## src/rtl/ula_seq_ctrl_if.sv

```systemverilog
// Command/result bundle between the operand muxes and the ALU sequencer.
// The master issues commands; the slave (the sequencer) returns results and flags.
interface ula_seq_ctrl_if #(
  parameter int WIDTH = 8
);
  logic               start;
  logic               cmd;
  logic [WIDTH-1:0]   a;
  logic [WIDTH-1:0]   b;
  logic [3:0]         op;
  logic               busy;
  logic               done;
  logic [2*WIDTH-1:0] result;
  logic               overflow;
  logic               cout;
  logic               zero;

  modport master (
    output start, cmd, a, b, op,
    input  busy, done, result, overflow, cout, zero
  );

  modport slave (
    input  start, cmd, a, b, op,
    output busy, done, result, overflow, cout, zero
  );
endinterface

```

## src/rtl/ula_seq_ctrl.sv

```systemverilog
// Sequencer around the 8-bit ripple ALU: single-cycle ALU ops plus an 8-cycle
// unsigned shift-add multiply that reuses the same adder for every partial sum.

module ula_of_infinity #(
  parameter int WIDTH = 8
) (
  input  logic [WIDTH-1:0] a_i,
  input  logic [WIDTH-1:0] b_i,
  input  logic [3:0]       op_i,
  output logic [WIDTH-1:0] result_o,
  output logic             cout_o,
  output logic             overflow_o
);
  logic [WIDTH-1:0] aEff;
  logic [WIDTH-1:0] bEff;
  logic [WIDTH-1:0] sum;
  logic [WIDTH:0]   carry;
  logic             setLess;

  // bnegate doubles as carry-in, so SUB/SLT are a + ~b + 1 through the same ripple chain.
  always_comb begin
    aEff     = a_i ^ {WIDTH{op_i[3]}};
    bEff     = b_i ^ {WIDTH{op_i[2]}};
    carry    = '0;
    sum      = '0;
    carry[0] = op_i[2];
    for (int i = 0; i < WIDTH; i++) begin
      sum[i]     = aEff[i] ^ bEff[i] ^ carry[i];
      carry[i+1] = (aEff[i] & bEff[i]) | (aEff[i] & carry[i]) | (bEff[i] & carry[i]);
    end
    overflow_o = carry[WIDTH] ^ carry[WIDTH-1];
    cout_o     = carry[WIDTH];
    setLess    = sum[WIDTH-1] ^ overflow_o;
    case (op_i[1:0])
      2'b00:   result_o = aEff & bEff;
      2'b01:   result_o = aEff | bEff;
      2'b10:   result_o = sum;
      default: result_o = {{(WIDTH-1){1'b0}}, setLess};
    endcase
  end
endmodule

module ula_seq_ctrl #(
  parameter int WIDTH     = 8,
  parameter int MUL_ITERS = 8
) (
  input  logic          clk,
  input  logic          rst,
  ula_seq_ctrl_if.slave bus
);
  localparam int CNT_W = (MUL_ITERS > 1) ? $clog2(MUL_ITERS) : 1;
  localparam logic [3:0] OP_ADD = 4'b0010;

  generate
    if (WIDTH != 8 || MUL_ITERS != WIDTH) begin : gBadParams
      $error("ula_seq_ctrl: WIDTH must be 8 and MUL_ITERS must equal WIDTH");
    end
  endgenerate

  typedef enum logic [1:0] {
    IDLE = 2'd0,
    MUL  = 2'd1,
    DONE = 2'd2
  } state_e;

  state_e state_q, state_d;

  logic [WIDTH-1:0]   mcand_q;
  logic [WIDTH-1:0]   pHi_q;
  logic [WIDTH-1:0]   pLo_q;
  logic [CNT_W-1:0]   cnt_q;
  logic [2*WIDTH-1:0] result_q;
  logic               overflow_q;
  logic               cout_q;
  logic               zero_q;

  logic               mulActive;
  logic               busy;
  logic               done;
  logic [WIDTH-1:0]   aluA;
  logic [WIDTH-1:0]   aluB;
  logic [3:0]         aluOp;
  logic [WIDTH-1:0]   aluResult;
  logic               aluCout;
  logic               aluOverflow;
  logic               accept;
  logic               lastIter;
  logic [2*WIDTH-1:0] prodNext;

  ula_of_infinity #(.WIDTH(WIDTH)) uAlu (
    .a_i       (aluA),
    .b_i       (aluB),
    .op_i      (aluOp),
    .result_o  (aluResult),
    .cout_o    (aluCout),
    .overflow_o(aluOverflow)
  );

  assign accept   = (state_q == IDLE) && bus.start;
  assign lastIter = (cnt_q == CNT_W'(MUL_ITERS - 1));

  // Partial product step: the carry into P_hi bit 8 comes straight from the ALU.
  assign prodNext = pLo_q[0] ? {aluCout, aluResult, pLo_q[WIDTH-1:1]}
                             : {1'b0, pHi_q, pLo_q[WIDTH-1:1]};

  always_ff @(posedge clk) begin
    if (rst) begin
      state_q <= IDLE;
    end else begin
      state_q <= state_d;
    end
  end

  always_comb begin
    state_d = state_q;
    case (state_q)
      IDLE: begin
        if (bus.start) begin
          state_d = bus.cmd ? MUL : DONE;
        end
      end
      MUL: begin
        if (lastIter) begin
          state_d = DONE;
        end
      end
      DONE:    state_d = IDLE;
      default: state_d = IDLE;
    endcase
  end

  // In MUL the ALU is stolen from the operand inputs to accumulate P_hi + multiplicand.
  always_comb begin
    busy      = 1'b0;
    done      = 1'b0;
    mulActive = 1'b0;
    case (state_q)
      MUL: begin
        busy      = 1'b1;
        mulActive = 1'b1;
      end
      DONE: begin
        busy = 1'b1;
        done = 1'b1;
      end
      default: ;
    endcase
    aluA  = mulActive ? pHi_q   : bus.a;
    aluB  = mulActive ? mcand_q : bus.b;
    aluOp = mulActive ? OP_ADD  : bus.op;
  end

  always_ff @(posedge clk) begin
    if (rst) begin
      mcand_q    <= '0;
      pHi_q      <= '0;
      pLo_q      <= '0;
      cnt_q      <= '0;
      result_q   <= '0;
      overflow_q <= 1'b0;
      cout_q     <= 1'b0;
      zero_q     <= 1'b0;
    end else if (accept) begin
      if (bus.cmd) begin
        mcand_q <= bus.a;
        pHi_q   <= '0;
        pLo_q   <= bus.b;
        cnt_q   <= '0;
      end else begin
        result_q   <= {{WIDTH{1'b0}}, aluResult};
        overflow_q <= aluOverflow;
        cout_q     <= aluCout;
        zero_q     <= (aluResult == '0);
      end
    end else if (mulActive) begin
      {pHi_q, pLo_q} <= prodNext;
      cnt_q          <= cnt_q + CNT_W'(1);
      if (lastIter) begin
        result_q   <= prodNext;
        overflow_q <= 1'b0;
        cout_q     <= |prodNext[2*WIDTH-1:WIDTH];
        zero_q     <= (prodNext == '0);
      end
    end
  end

  assign bus.busy     = busy;
  assign bus.done     = done;
  assign bus.result   = result_q;
  assign bus.overflow = overflow_q;
  assign bus.cout     = cout_q;
  assign bus.zero     = zero_q;
endmodule

```

## src/flat_wrapper.sv

```systemverilog
// flat-port wrapper written by rule: the top's interface ports become plain ports
module ula_seq_ctrl_flat 
#(
  parameter int WIDTH     = 8,
  parameter int MUL_ITERS = 8
)
  (clk, rst, bus_start, bus_cmd, bus_a, bus_b, bus_op, bus_busy, bus_done, bus_result, bus_overflow, bus_cout, bus_zero);
  ula_seq_ctrl_if #(.WIDTH(WIDTH)) bus_i ();
  input  logic clk;
  input  logic rst;
  input wire logic [$bits(bus_i.start)-1:0] bus_start;
  input wire logic [$bits(bus_i.cmd)-1:0] bus_cmd;
  input wire logic [$bits(bus_i.a)-1:0] bus_a;
  input wire logic [$bits(bus_i.b)-1:0] bus_b;
  input wire logic [$bits(bus_i.op)-1:0] bus_op;
  output wire logic [$bits(bus_i.busy)-1:0] bus_busy;
  output wire logic [$bits(bus_i.done)-1:0] bus_done;
  output wire logic [$bits(bus_i.result)-1:0] bus_result;
  output wire logic [$bits(bus_i.overflow)-1:0] bus_overflow;
  output wire logic [$bits(bus_i.cout)-1:0] bus_cout;
  output wire logic [$bits(bus_i.zero)-1:0] bus_zero;
  assign bus_i.start = bus_start;
  assign bus_i.cmd = bus_cmd;
  assign bus_i.a = bus_a;
  assign bus_i.b = bus_b;
  assign bus_i.op = bus_op;
  assign bus_busy = bus_i.busy;
  assign bus_done = bus_i.done;
  assign bus_result = bus_i.result;
  assign bus_overflow = bus_i.overflow;
  assign bus_cout = bus_i.cout;
  assign bus_zero = bus_i.zero;
  ula_seq_ctrl #(.WIDTH(WIDTH), .MUL_ITERS(MUL_ITERS)) u_core (.clk(clk), .rst(rst), .bus(bus_i));
endmodule
```

## config.mk

```make
export PLATFORM = ihp-sg13g2
export DESIGN_NAME = ula_seq_ctrl_flat
export DESIGN_NICKNAME = d
export VERILOG_FILES = /design/src/rtl/ula_seq_ctrl_if.sv /design/src/rtl/ula_seq_ctrl.sv /design/src/flat_wrapper.sv
export SDC_FILE = /design/constraint.sdc
export NUM_CORES = 1
export LEC_CHECK = 0
export BUFFER_PORTS_ARGS = -buffer_cell sg13g2_buf_1
export CAP_MARGIN = 20
export CORE_MARGIN = 20
export CORE_UTILIZATION = 27
export DETAILED_ROUTE_END_ITERATION = 7
export SYNTH_ARGS = -nofsm -noshare
export SYNTH_HDL_FRONTEND = slang
export SYNTH_SLANG_ARGS = --single-unit
```

## constraint.sdc

```tcl
create_clock -name clk -period 2.1 [get_ports clk]
set_input_delay 0 -clock clk [delete_from_list [all_inputs] [get_ports clk]]
set_output_delay 0 -clock clk [all_outputs]
set_load 0.05 [all_outputs]
```

==> results of run 1 <==
[path summary, 6_finish.rpt]
check / start / endpoint / cells after the start
setup / recovery: u_core.state_q[1] / u_core.bus.cout / 14
hold / removal: bus_a[3] / u_core.mcand_q[3] / 3
setup reg to reg: u_core.state_q[1] / u_core.bus.cout / 14
hold reg to reg: u_core.bus.result[7] / u_core.bus.result[7] / 2
[through the flow]
stage	hold WS, ps	utilization	setup TNS (ps)	cells
2_1_floorplan	65.3	-	0	547
3_3_place_gp	199	0.313	0	611
5_1_grt	8.42	0.325	-73.5	625
3_5_place_dp	202	0.313	0	611
4_1_cts	6.34	0.322	0	620
6_report	23.1	0.325	0	625
[area by class of cell]
cell class / instances / area (um^2) / share of cell area
flip-flops and latches: 48 / 2350 / 0.305
tie cells: 48 / 348 / 0.0452
inverters: 15 / 81.6 / 0.0106
clock buffers: 9 / 212 / 0.0275
multi-input cells: 398 / 3910 / 0.507
repair buffers: 107 / 802 / 0.104
[what timing repair did]
action / 4_1_cts / 5_1_grt
setup buffers: 0 / 5
setup endpoints to repair: 0 / 8
gates resized for setup: 0 / 9
hold endpoints to repair: 0 / 0
[worst max-delay path, stage by stage, from the launching register on]
cell and delay [ps]:
dfrbpq_1 170, nand2b_2 160, buf_8 120, mux2_2 180, nor2_2 70, nor4_2 190
buf_1 110, buf_1 80, a21o_1 90, a21oi_1 80, nor4_1 220, a22oi_1 130
nor2_1 80, and3_1 150, o21ai_1 70
[power by group through the flow]
stage | sequential, W | clock (W) | combinational, W
floorplan | 0.00132 | 0 | 0.000405
global placement | 0.00131 | 0 | 0.000580
detailed placement | 0.00131 | 0 | 0.000579
CTS | 0.00129 | 0.000562 | 0.000582
global route | 0.00130 | 0.000593 | 0.000661
finish | 0.00129 | 0.000547 | 0.000605
[cells by family after synthesis]
logic type / synth area share
other: 0.00109
AO/OA/AOI/OAI: 0.186
AND/OR/NAND/NOR: 0.290
XOR/XNOR: 0.0521
flip-flops: 0.352
buffers and inverters: 0.0668
multiplexers: 0.0521
[layer usage]
metal,vias to the layer above,GRT usage,part of all wire
Metal5,-,0,0.00087
Metal4,4,0,0.057
Metal3,107,0.0810,0.41
Metal2,1702,0.148,0.53
Metal1,1958,-,-
[sequential cells by signal, indices dropped and copies added, names as in the netlist]
register / flops
u_core.mcand_q: 8
u_core.bus.zero: 1
u_core.pHi_q: 8
u_core.cnt_q: 3
u_core.pLo_q: 8
u_core.bus.cout: 1
u_core.bus.overflow: 1
u_core.bus.result: 16
u_core.state_q: 2
[placed cells by master, fill, tap and decap left out, drive strengths merged]
cell    synthesis  final
a21o            5      5
a21oi          63     63
a221oi         12     12
a22oi          13     13
and2           12     12
and3            1      1
and4            1      1
buf            38    116
dfrbpq         48     48
inv            15     15
mux2           19     19
nand2          85     85
nand2b         11     11
nand3          13     13
nand3b          4      4
nand4           4      4
nor2           62     62
nor2b           4      4
nor3           13     13
nor4            8      8
o21ai          32     32
or2             6      6
or3             4      4
or4             2      2
tiehi           1     48
xnor2           9      9
xor2           15     15
==> results.py, run 1 <==
metrics = {
    "finish": {
        "fin_area_um2": 7710,
        "diodes": 0,
        "fillCellCount": 1646,
        "nets": 651,
        "drive_gt1_frac": 0.0512,
        "syn2layout_area_growth_pct": 15.3,
    },
    "synthesis": {
        "synthCells": 500,
        "synthTopCellsByCount": "84 x nand2_1, 62 x a21oi_1, 60 x nor2_1",
        "synth_top_area_cell": "dfrbpq_1",
        "yosysTopAreaCellShare": 0.352,
        "synth.ff_latch_count": 48,
        "ys.flop_type": "dfrbpq_1",
        "yosysUniqueCellTypes": 38,
        "synth.area.top_cells": "dfrbpq_1 35%, nand2_1 9.1%, a21oi_1 8.4%, nor2_1 6.5%, mux2_1 4.6%",
        "yosysSeqAreaShare": 0.352,
        "avgSynthCellArea_um2": 13.4,
        "yosysWarningCount": 1,
        "synth.most_common_cell": "nand2_1",
        "syn_area_um2": 6690,
    },
    "drt": {
        "drtAntennaViolNets": 0,
        "dr_wl_metal3_um": 6640,
        "routedWlPerCell_um": 25.8,
        "viasPerCell": 6.03,
        "vias": 3771,
        "drc_errors": 0,
        "drt_iter0_markers": 172,
        "metal4_length_um": 922,
        "drt-total-wl_um": 16100,
        "metal2Wirelength_um": 8570,
        "dr.pass1.iters": 4,
    },
    "timing": {
        "skew_ps": 4.16,
        "drv_fanout": 0,
        "max_freq_mhz": 497,
        "fin_crit_ps": 2010,
        "fin_ws_ps": 87.3,
        "final_max_slew_viol_count": 0,
        "finalSetupViolCount": 0,
        "max_slew_margin": 0.852,
        "finalCritPeriodShare": 0.958,
        "tightest_slew_ps": 370,
        "finalHoldViolCount": 0,
    },
    "clock_tree": {
        "tritoncts": "built",
        "path_clk_slew_ps": 30,
        "cts_hold_buffers": 0,
        "h-tree-depth": 3,
        "cts_root_buffer": "buf_8",
        "clk_latency_ps": 180,
        "numCtsBuffers": 9,
        "clockBufferDepth": 2,
        "numClockSinks": 48,
    },
    "placement": {
        "dp.final_hpwl_um": 13300,
        "placed_cell_area_um2": 7420,
        "port-buffer-count": 44,
        "place_ws_ps": 38.0,
        "gp_congestion": 0.512,
    },
    "critical_path": {
        "required_ps": 2160,
        "worst-r2r-setup-slack_ps": 90,
        "path_max_fanout": 8,
        "worstSetupEndpointType": "flop",
        "startpoint_type": "flop",
        "cp.arrival_ps": 2070,
        "crit_type": "flop to flop",
    },
    "pwr": {
        "power_w": 0.00245,
        "powerDensity_nw_per_um2": 317,
        "sw_frac_of_total": 0.254,
        "p_leak_nw": 1020,
        "pwr-share-seq": 0.529,
        "ir_drop_v": 0.00714,
        "pwr-share-comb": 0.247,
        "power.net_switching_w": 0.000623,
        "clockPowerShare": 0.223,
        "intPower_w": 0.00182,
    },
    "status": {
        "outcome": "finished, final reports clean",
    },
    "global_routing": {
        "grt_pass1_vias": 3699,
        "grt_pass1_wl_um": 24600,
        "track_usage": 0.0553,
        "grt_max_degree": 9,
        "antenna_found_initial": 0,
        "overflow": 0,
    },
    "floorplanning": {
        "core_um2": 23700,
        "rows": 40,
        "io_pins": 45,
        "start_util": 0.282,
        "die_area_um2": 39000,
        "die-width_um": 197,
        "nWellTaps": 0,
        "dieHeight_um": 197,
    },
    "worst_hold_path": {
        "hp-class": "primary input to flop",
    },
    "run": {
        "drv_cap": 0,
    },
}
Note: power is estimated with default switching activity, not from simulation.
==> run 2: changes to the inputs <==
Settings changed: SYNTH_HIERARCHICAL from default to 1.
==> run 2 against run 1 <==
Net effect:
- the flow now finishes with violations (negative setup slack)
- hold slack worse by 7.8 ps
- sequential power hardly changed
- register-to-register slack worse by 620 ps
- flip-flop and latch count stayed put
- core utilization is 4.6 points higher
- power is 11% higher
- global-route usage hardly changed
- synthesized cell count is 6.6% lower
- maximum frequency is 24% lower
- worst setup slack worse by 620 ps
- clock power is 8.0% higher
- critical path type unchanged
==> results.py, run 2 <==
metrics = {
    "status": {
        "outcome": "complete, but fails checks",
        "violations": "negative setup slack",
    },
    "placement": {
        "port-buffer-count": 44,
        "gp_congestion": 0.489,
        "place_ws_ps": -583,
        "dp.final_hpwl_um": 13000,
    },
    "floorplanning": {
        "die-width_um": 197,
        "core_um2": 23700,
        "rows": 40,
        "die_area_um2": 38700,
        "dieHeight_um": 197,
        "nWellTaps": 0,
        "io_pins": 45,
        "start_util": 0.280,
    },
    "timing": {
        "final_max_slew_viol_count": 0,
        "fin_ws_ps": -531,
        "finalCritPeriodShare": 1.25,
        "holdWs_ps": 15.3,
        "max_slew_margin": 0.893,
        "rsz0062_at_grt": "true",
        "finalSetupViolCount": 22,
        "fin_crit_ps": 2630,
        "tightest_slew_ps": 269,
        "skew_ps": 6.98,
        "max_freq_mhz": 380,
        "finalHoldViolCount": 0,
        "drv_fanout": 0,
    },
    "pwr": {
        "ir_drop_v": 0.00496,
        "pwr-share-comb": 0.305,
        "power.net_switching_w": 0.000712,
        "clockPowerShare": 0.217,
        "p_leak_nw": 955,
        "pwr-share-seq": 0.477,
        "powerDensity_nw_per_um2": 310,
        "sw_frac_of_total": 0.262,
        "intPower_w": 0.00201,
    },
    "drt": {
        "drt_iter0_markers": 198,
        "drt-total-wl_um": 16400,
        "drc_errors": 0,
        "drtAntennaViolNets": 0,
        "viasPerCell": 5.56,
        "dr.pass1.iters": 4,
        "routedWlPerCell_um": 23.1,
        "vias": 3950,
    },
    "synthesis": {
        "avgSynthCellArea_um2": 14.2,
        "ys.flop_type": "dfrbpq_1",
        "synth_top_area_cell": "dfrbpq_1",
        "yosysUniqueCellTypes": 38,
        "synth.ff_latch_count": 48,
        "yosysWarningCount": 5,
        "synthCells": 467,
        "synth.area.top_cells": "dfrbpq_1 35%, mux2_1 9.0%, a21oi_1 7.4%, nand2_1 7.1%, nor2_1 4.4%",
        "yosysTopAreaCellShare": 0.354,
        "synthTopCellsByCount": "65 x nand2_1, 54 x a21oi_1, 48 x dfrbpq_1",
        "synth.most_common_cell": "nand2_1",
        "syn_area_um2": 6640,
        "yosysSeqAreaShare": 0.354,
    },
    "critical_path": {
        "path_max_fanout": 5,
        "required_ps": 2150,
        "worst-r2r-setup-slack_ps": -530,
        "crit_type": "flop to flop",
        "timing.rr.end": "u_core/bus.zero",
        "cpPeakStageDelay_ps": 240,
        "critical_path.startpoint": "u_core/state_q[1]",
        "startpoint_type": "flop",
        "critical_path.most_common_cell": "o21ai_1",
        "r2r.worst_path.cells": 18,
        "worstSetupEndpointType": "flop",
        "cp.arrival_ps": 2680,
        "slowest_stage": "a221oi_1",
        "crit_end": "u_core/bus.zero",
        "r2r_start": "u_core/state_q[1]",
        "worstPathCellList": "nand2b_2, buf_8, mux2_2, nor2b_2, o21ai_1, and4_2, nor3_2, nor4_2, buf_2, nor2_2, o21ai_1, o21ai_1, a21o_1, nor2_1, nand4_1, a221oi_1, a22oi_1, nor3_1",
    },
    "clock_tree": {
        "numClockSinks": 48,
        "clockBufferDepth": 2,
        "cts_root_buffer": "buf_8",
        "clk_latency_ps": 180,
        "path_clk_slew_ps": 30,
        "h-tree-depth": 3,
        "numCtsBuffers": 9,
        "tritoncts": "built",
    },
    "finish": {
        "final_common_cell": "buf_1",
        "largest_reg_flops": 16,
        "fillCellCount": 1606,
        "final_cell_mix": "183 x buf_1, 56 x nand2_1, 48 x tiehi",
        "syn2layout_area_growth_pct": 32.2,
        "drive_gt1_frac": 0.145,
        "fin_util": 0.371,
        "nets": 731,
        "diodes": 0,
    },
    "global_routing": {
        "grt_max_degree": 9,
        "track_usage": 0.0554,
        "overflow": 0,
        "grt_pass1_vias": 3921,
        "antenna_found_initial": 0,
        "grt_pass1_wl_um": 24800,
    },
    "run": {
        "drv_cap": 0,
    },
    "worst_hold_path": {
        "hp-class": "primary input to flop",
    },
}
==> run 2: power by group through the flow <==
stage / registers (W) / logic, W / clock network [W]
2_1_floorplan: 0.00133 / 0.000461 / 0
3_3_place_gp: 0.00131 / 0.000677 / 0
3_5_place_dp: 0.00131 / 0.000678 / 0
4_1_cts: 0.00130 / 0.000773 / 0.000605
5_1_grt: 0.00130 / 0.000910 / 0.000637
6_report: 0.00130 / 0.000831 / 0.000591
==> run 2: critical path, delay by kind of cell, from the launching register on <==
kind / cells / cell delay (ps)
and+or+nand+nor: 9 / 1130
muxes: 1 / 170
buffers and inverters: 2 / 250
AOI/OAI and AO/OA: 6 / 770
DFF: 1 / 180
==> run 2: stage by stage <==
step,cell area [um^2],setup TNS (ps),power (W),std cells
global route,8770,-9720,0.00285,711
finish,8770,-6120,0.00272,711
global placement,7880,-5490,0.00199,652
CTS,8560,-5820,0.00268,705
floorplan,7070,-1480,0.00179,514
detailed placement,7880,-5680,0.00199,652
==> run 2: worst min path at each step <==
stage          startpoint           endpoint  slack [ps]  cells after the start
2_1_floorplan    bus_a[0]  u_core/mcand_q[0]         100                      2
3_3_place_gp     bus_a[3]  u_core/mcand_q[3]         200                      3
3_5_place_dp     bus_a[3]  u_core/mcand_q[3]         190                      3
4_1_cts          bus_a[4]  u_core/mcand_q[4]           1                      3
5_1_grt          bus_a[4]  u_core/mcand_q[4]           3                      3
6_report         bus_a[4]  u_core/mcand_q[4]          20                      3
==> run 2: repair_timing <==
action                     CTS  global route
resized for setup           38            42
pin swaps                   37            42
hold endpoints to repair     1             0
setup buffers               46            29
hold buffers                 1             0
setup endpoints to repair   27            28
cloned                       0             0
==> run 2: layout make-up <==
cell class / count / area, um^2 / area share
inverter: 17 / 96.2 / 0.0110
clock buffer: 15 / 256 / 0.0292
tie: 48 / 348 / 0.0397
sequential: 48 / 2360 / 0.269
timing repair buffer: 210 / 1680 / 0.192
multi-input combinational: 373 / 4030 / 0.460
==> run 2: cell families (layout without fill, tap and decap cells) <==
logic type | Yosys count | count (layout) | share of synthesized area
compound gates | 111 | 111 | 0.162
simple gates | 201 | 201 | 0.264
other cells | 1 | 48 | 0.00109
flops | 48 | 48 | 0.354
xor+xnor | 27 | 27 | 0.0591
mux | 34 | 34 | 0.0933
buf+inv | 45 | 242 | 0.0665
==> run 2: metal layers <==
| layer | vias up | GRT usage | routed length (um) |
|---|---|---|---|
| Metal4 | 2 | 0.00149 | 569 |
| Metal5 | - | 0 | 24 |
| Metal2 | 1756 | 0.143 | 8870 |
| Metal3 | 105 | 0.0843 | 6940 |
| Metal1 | 2087 | - | - |
==> run 3: changes to the inputs <==
Settings changed: ABC_AREA from default to 1, SLEW_MARGIN from default to 20.
==> run 3 against run 2 <==
Net effect:
- die area is 7.7% lower
- critical path depth increased by 1
- maximum frequency is 18% higher
- critical endpoint is now u_core/bus.result[7]
- non-clock buffer count is 69 lower
- highest routed layer is now Metal4
- cell area is 13% lower
- first-iteration DRC count fell by 23%
- clock-buffer cell count is 1 higher
- the flow still finishes with violations (negative setup slack)
- sequential share of layout area grew 4.1 points
- via count down 13%
==> results.py, run 3 <==
metrics = {
    "global_routing": {
        "use_metal4": 0.00112,
        "grt_pass1_vias": 3441,
        "use_metal2": 0.134,
        "grt_pass1_wl_um": 21200,
        "metal3_usage": 0.0775,
        "overflow": 0,
        "antenna_found_initial": 0,
        "grt_max_degree": 9,
        "busiest_layer": "Metal2",
        "track_usage": 0.0514,
    },
    "pwr": {
        "power.net_switching_w": 0.000709,
        "power_w": 0.00263,
        "pwr-share-comb": 0.268,
        "pwr-share-seq": 0.502,
        "sw_frac_of_total": 0.269,
        "intPower_w": 0.00192,
        "clockPowerShare": 0.230,
        "powerDensity_nw_per_um2": 347,
        "ir_drop_v": 0.00357,
        "p_leak_nw": 877,
    },
    "drt": {
        "viasPerCell": 5.28,
        "vias": 3450,
        "drc_errors": 0,
        "drt_iter0_markers": 152,
        "drtAntennaViolNets": 0,
        "dr.pass1.iters": 4,
        "routedWlPerCell_um": 21.1,
        "drt-total-wl_um": 13800,
    },
    "timing": {
        "max_slew_margin": 0.862,
        "tightest_slew_ps": 346,
        "final_max_slew_viol_count": 0,
        "drv_fanout": 0,
        "fin_ws_ps": -124,
        "finalHoldViolCount": 0,
        "rsz0062_at_grt": "true",
        "finalCritPeriodShare": 1.06,
        "max_freq_mhz": 450,
        "finalSetupViolCount": 8,
        "fin_crit_ps": 2220,
        "skew_ps": 3.45,
    },
    "critical_path": {
        "slowest_stage": "xor2_1",
        "worstPathCellList": "inv_2, nand2_2, buf_8, o21ai_1, xor2_1, nand2_2, nand3_1, nand3_1, nand3_1, nand3_1, nand3_1, nand2_2, o21ai_1, nand2_2, o21ai_1, buf_1, nor2_2, a21oi_2, a21oi_2",
        "path_delay_family": "simple AND/OR/NAND/NOR gates",
        "cpPeakStageDelay_ps": 210,
        "startpoint_type": "flop",
        "path_max_fanout": 8,
        "critical_path.most_common_cell": "nand3_1",
        "cp.arrival_ps": 2280,
        "worstSetupEndpointType": "flop",
        "crit_type": "flop to flop",
        "required_ps": 2160,
        "critPathBufInv": 3,
    },
    "clock_tree": {
        "clk_latency_ps": 180,
        "cts_root_buffer": "buf_8",
        "h-tree-depth": 3,
        "clockBufferDepth": 2,
        "numClockSinks": 48,
        "cts_hold_buffers": 0,
        "tritoncts": "built",
        "numCtsBuffers": 9,
        "path_clk_slew_ps": 30,
    },
    "synthesis": {
        "synth.most_common_cell": "nand2_1",
        "synth.ff_latch_count": 48,
        "synth.area.top_cells": "dfrbpq_1 39%, nand2_1 10%, a21oi_1 9.1%, o21ai_1 6.5%, nor2_1 6.4%",
        "yosysWarningCount": 5,
        "synthCells": 472,
        "avgSynthCellArea_um2": 12.7,
        "yosysUniqueCellTypes": 28,
        "syn_area_um2": 6000,
        "synth_top_area_cell": "dfrbpq_1",
        "synthTopCellsByCount": "83 x nand2_1, 62 x inv_1, 60 x a21oi_1",
        "ys.flop_type": "dfrbpq_1",
        "yosysSeqAreaShare": 0.392,
        "yosysTopAreaCellShare": 0.392,
    },
    "worst_hold_path": {
        "hp-class": "primary input to flop",
    },
    "finish": {
        "largest_reg_flops": 16,
        "final_common_cell": "buf_1",
        "drive_gt1_frac": 0.139,
        "nets": 673,
        "fin_util": 0.355,
        "final_cell_mix": "138 x buf_1, 60 x nand2_1, 55 x inv_1",
        "syn2layout_area_growth_pct": 26.6,
        "diodes": 0,
    },
    "placement": {
        "dp.final_hpwl_um": 10900,
        "gp_congestion": 0.489,
        "port-buffer-count": 44,
    },
    "floorplanning": {
        "dieHeight_um": 189,
        "die-width_um": 189,
        "start_util": 0.281,
        "die_area_um2": 35700,
        "io_pins": 45,
        "core_um2": 21400,
        "rows": 38,
        "nWellTaps": 0,
    },
    "status": {
        "outcome": "complete, but fails checks",
        "violations": "negative setup slack",
    },
    "run": {
        "drv_cap": 0,
    },
}
==> run 3: changes by cell type after synthesis, moves of 7 or more <==
| cell | previous run | this run |
|---|---|---|
| a21o_1 | 7 | 0 |
| inv_1 | 17 | 62 |
| mux2_1 | 33 | 1 |
| nor3_1 | 19 | 5 |
| o21ai_1 | 31 | 43 |
| xnor2_1 | 15 | 6 |
| nor2_1 | 40 | 53 |
| nand2_1 | 65 | 83 |
==> run 3: power by group through the flow <==
stage / combinational (W) / clock, W / sequential, W
2_1_floorplan: 0.000425 / 0 / 0.00137
3_3_place_gp: 0.000595 / 0 / 0.00133
3_5_place_dp: 0.000599 / 0 / 0.00133
4_1_cts: 0.000635 / 0.000623 / 0.00132
5_1_grt: 0.000779 / 0.000657 / 0.00132
6_report: 0.000705 / 0.000606 / 0.00132
==> run 3: kinds of logic (layout without fill, tap and decap cells) <==
kind of cell	after synthesis	count (layout)	synth area share
simple gates	202	202	0.269
compound gates	117	117	0.181
buf+inv	86	221	0.113
flops	48	48	0.392
xor+xnor	17	17	0.0411
other cells	1	48	0.00121
mux	1	1	0.00303
==> run 3: final cells by class <==
cell class                 instances  area, um^2
clock buffer                      16         263
tie                               48         348
sequential                        48        2350
inverter                          64         376
timing repair buffer             141        1070
fill                            1475       13800
multi-input combinational        337        3180
==> run 3: worst min-delay path: cells and delay by family <==
family                 cells  cell delay, ps
AO/OA/AOI/OAI              1              60
buffers and inverters      1              70
AND/OR/NAND/NOR            1              50
==> run 3: routing by layer <==
layer   vias to the layer above  routed length, um
Metal1                     1863                  -
Metal2                     1497               7420
Metal3                       90               5750
Metal4                        0                616
Metal5                        -                  0
==> run 3: worst paths after layout <==
check,startpoint,to,slack (ps),depth (start not counted)
worst max-delay path,u_core/state_q[1],u_core/bus.result[7],-120,19
worst min-delay path,bus_start,u_core/bus.overflow,30,3
worst max register to register,u_core/state_q[1],u_core/bus.result[7],-120,19
worst min register to register,u_core/bus.result[8],u_core/bus.result[8],290,2
==> run 3: what timing repair did <==
item                                    CTS  global route
cloned                                    0             0
resized for setup                         7            52
setup buffers                            26            20
pin swaps                                13            44
endpoints found under the setup margin    8            21
==> run 3: per-stage QoR <==
| step | area (um^2) | setup slack (ps) | hold WS [ps] | setup TNS, ps | cells |
|---|---|---|---|---|---|
| 3_5_place_dp | 6830 | -95.1 | 218 | -214 | 602 |
| 3_3_place_gp | 6830 | -35.4 | 219 | -35.4 | 602 |
| 6_report | 7600 | -124 | 33.9 | -612 | 654 |
| 2_1_floorplan | 6410 | 0.871 | 121 | 0 | 519 |
| 4_1_cts | 7310 | -27.4 | 22.4 | -36.7 | 643 |
| 5_1_grt | 7600 | -329 | 32.0 | -2870 | 654 |
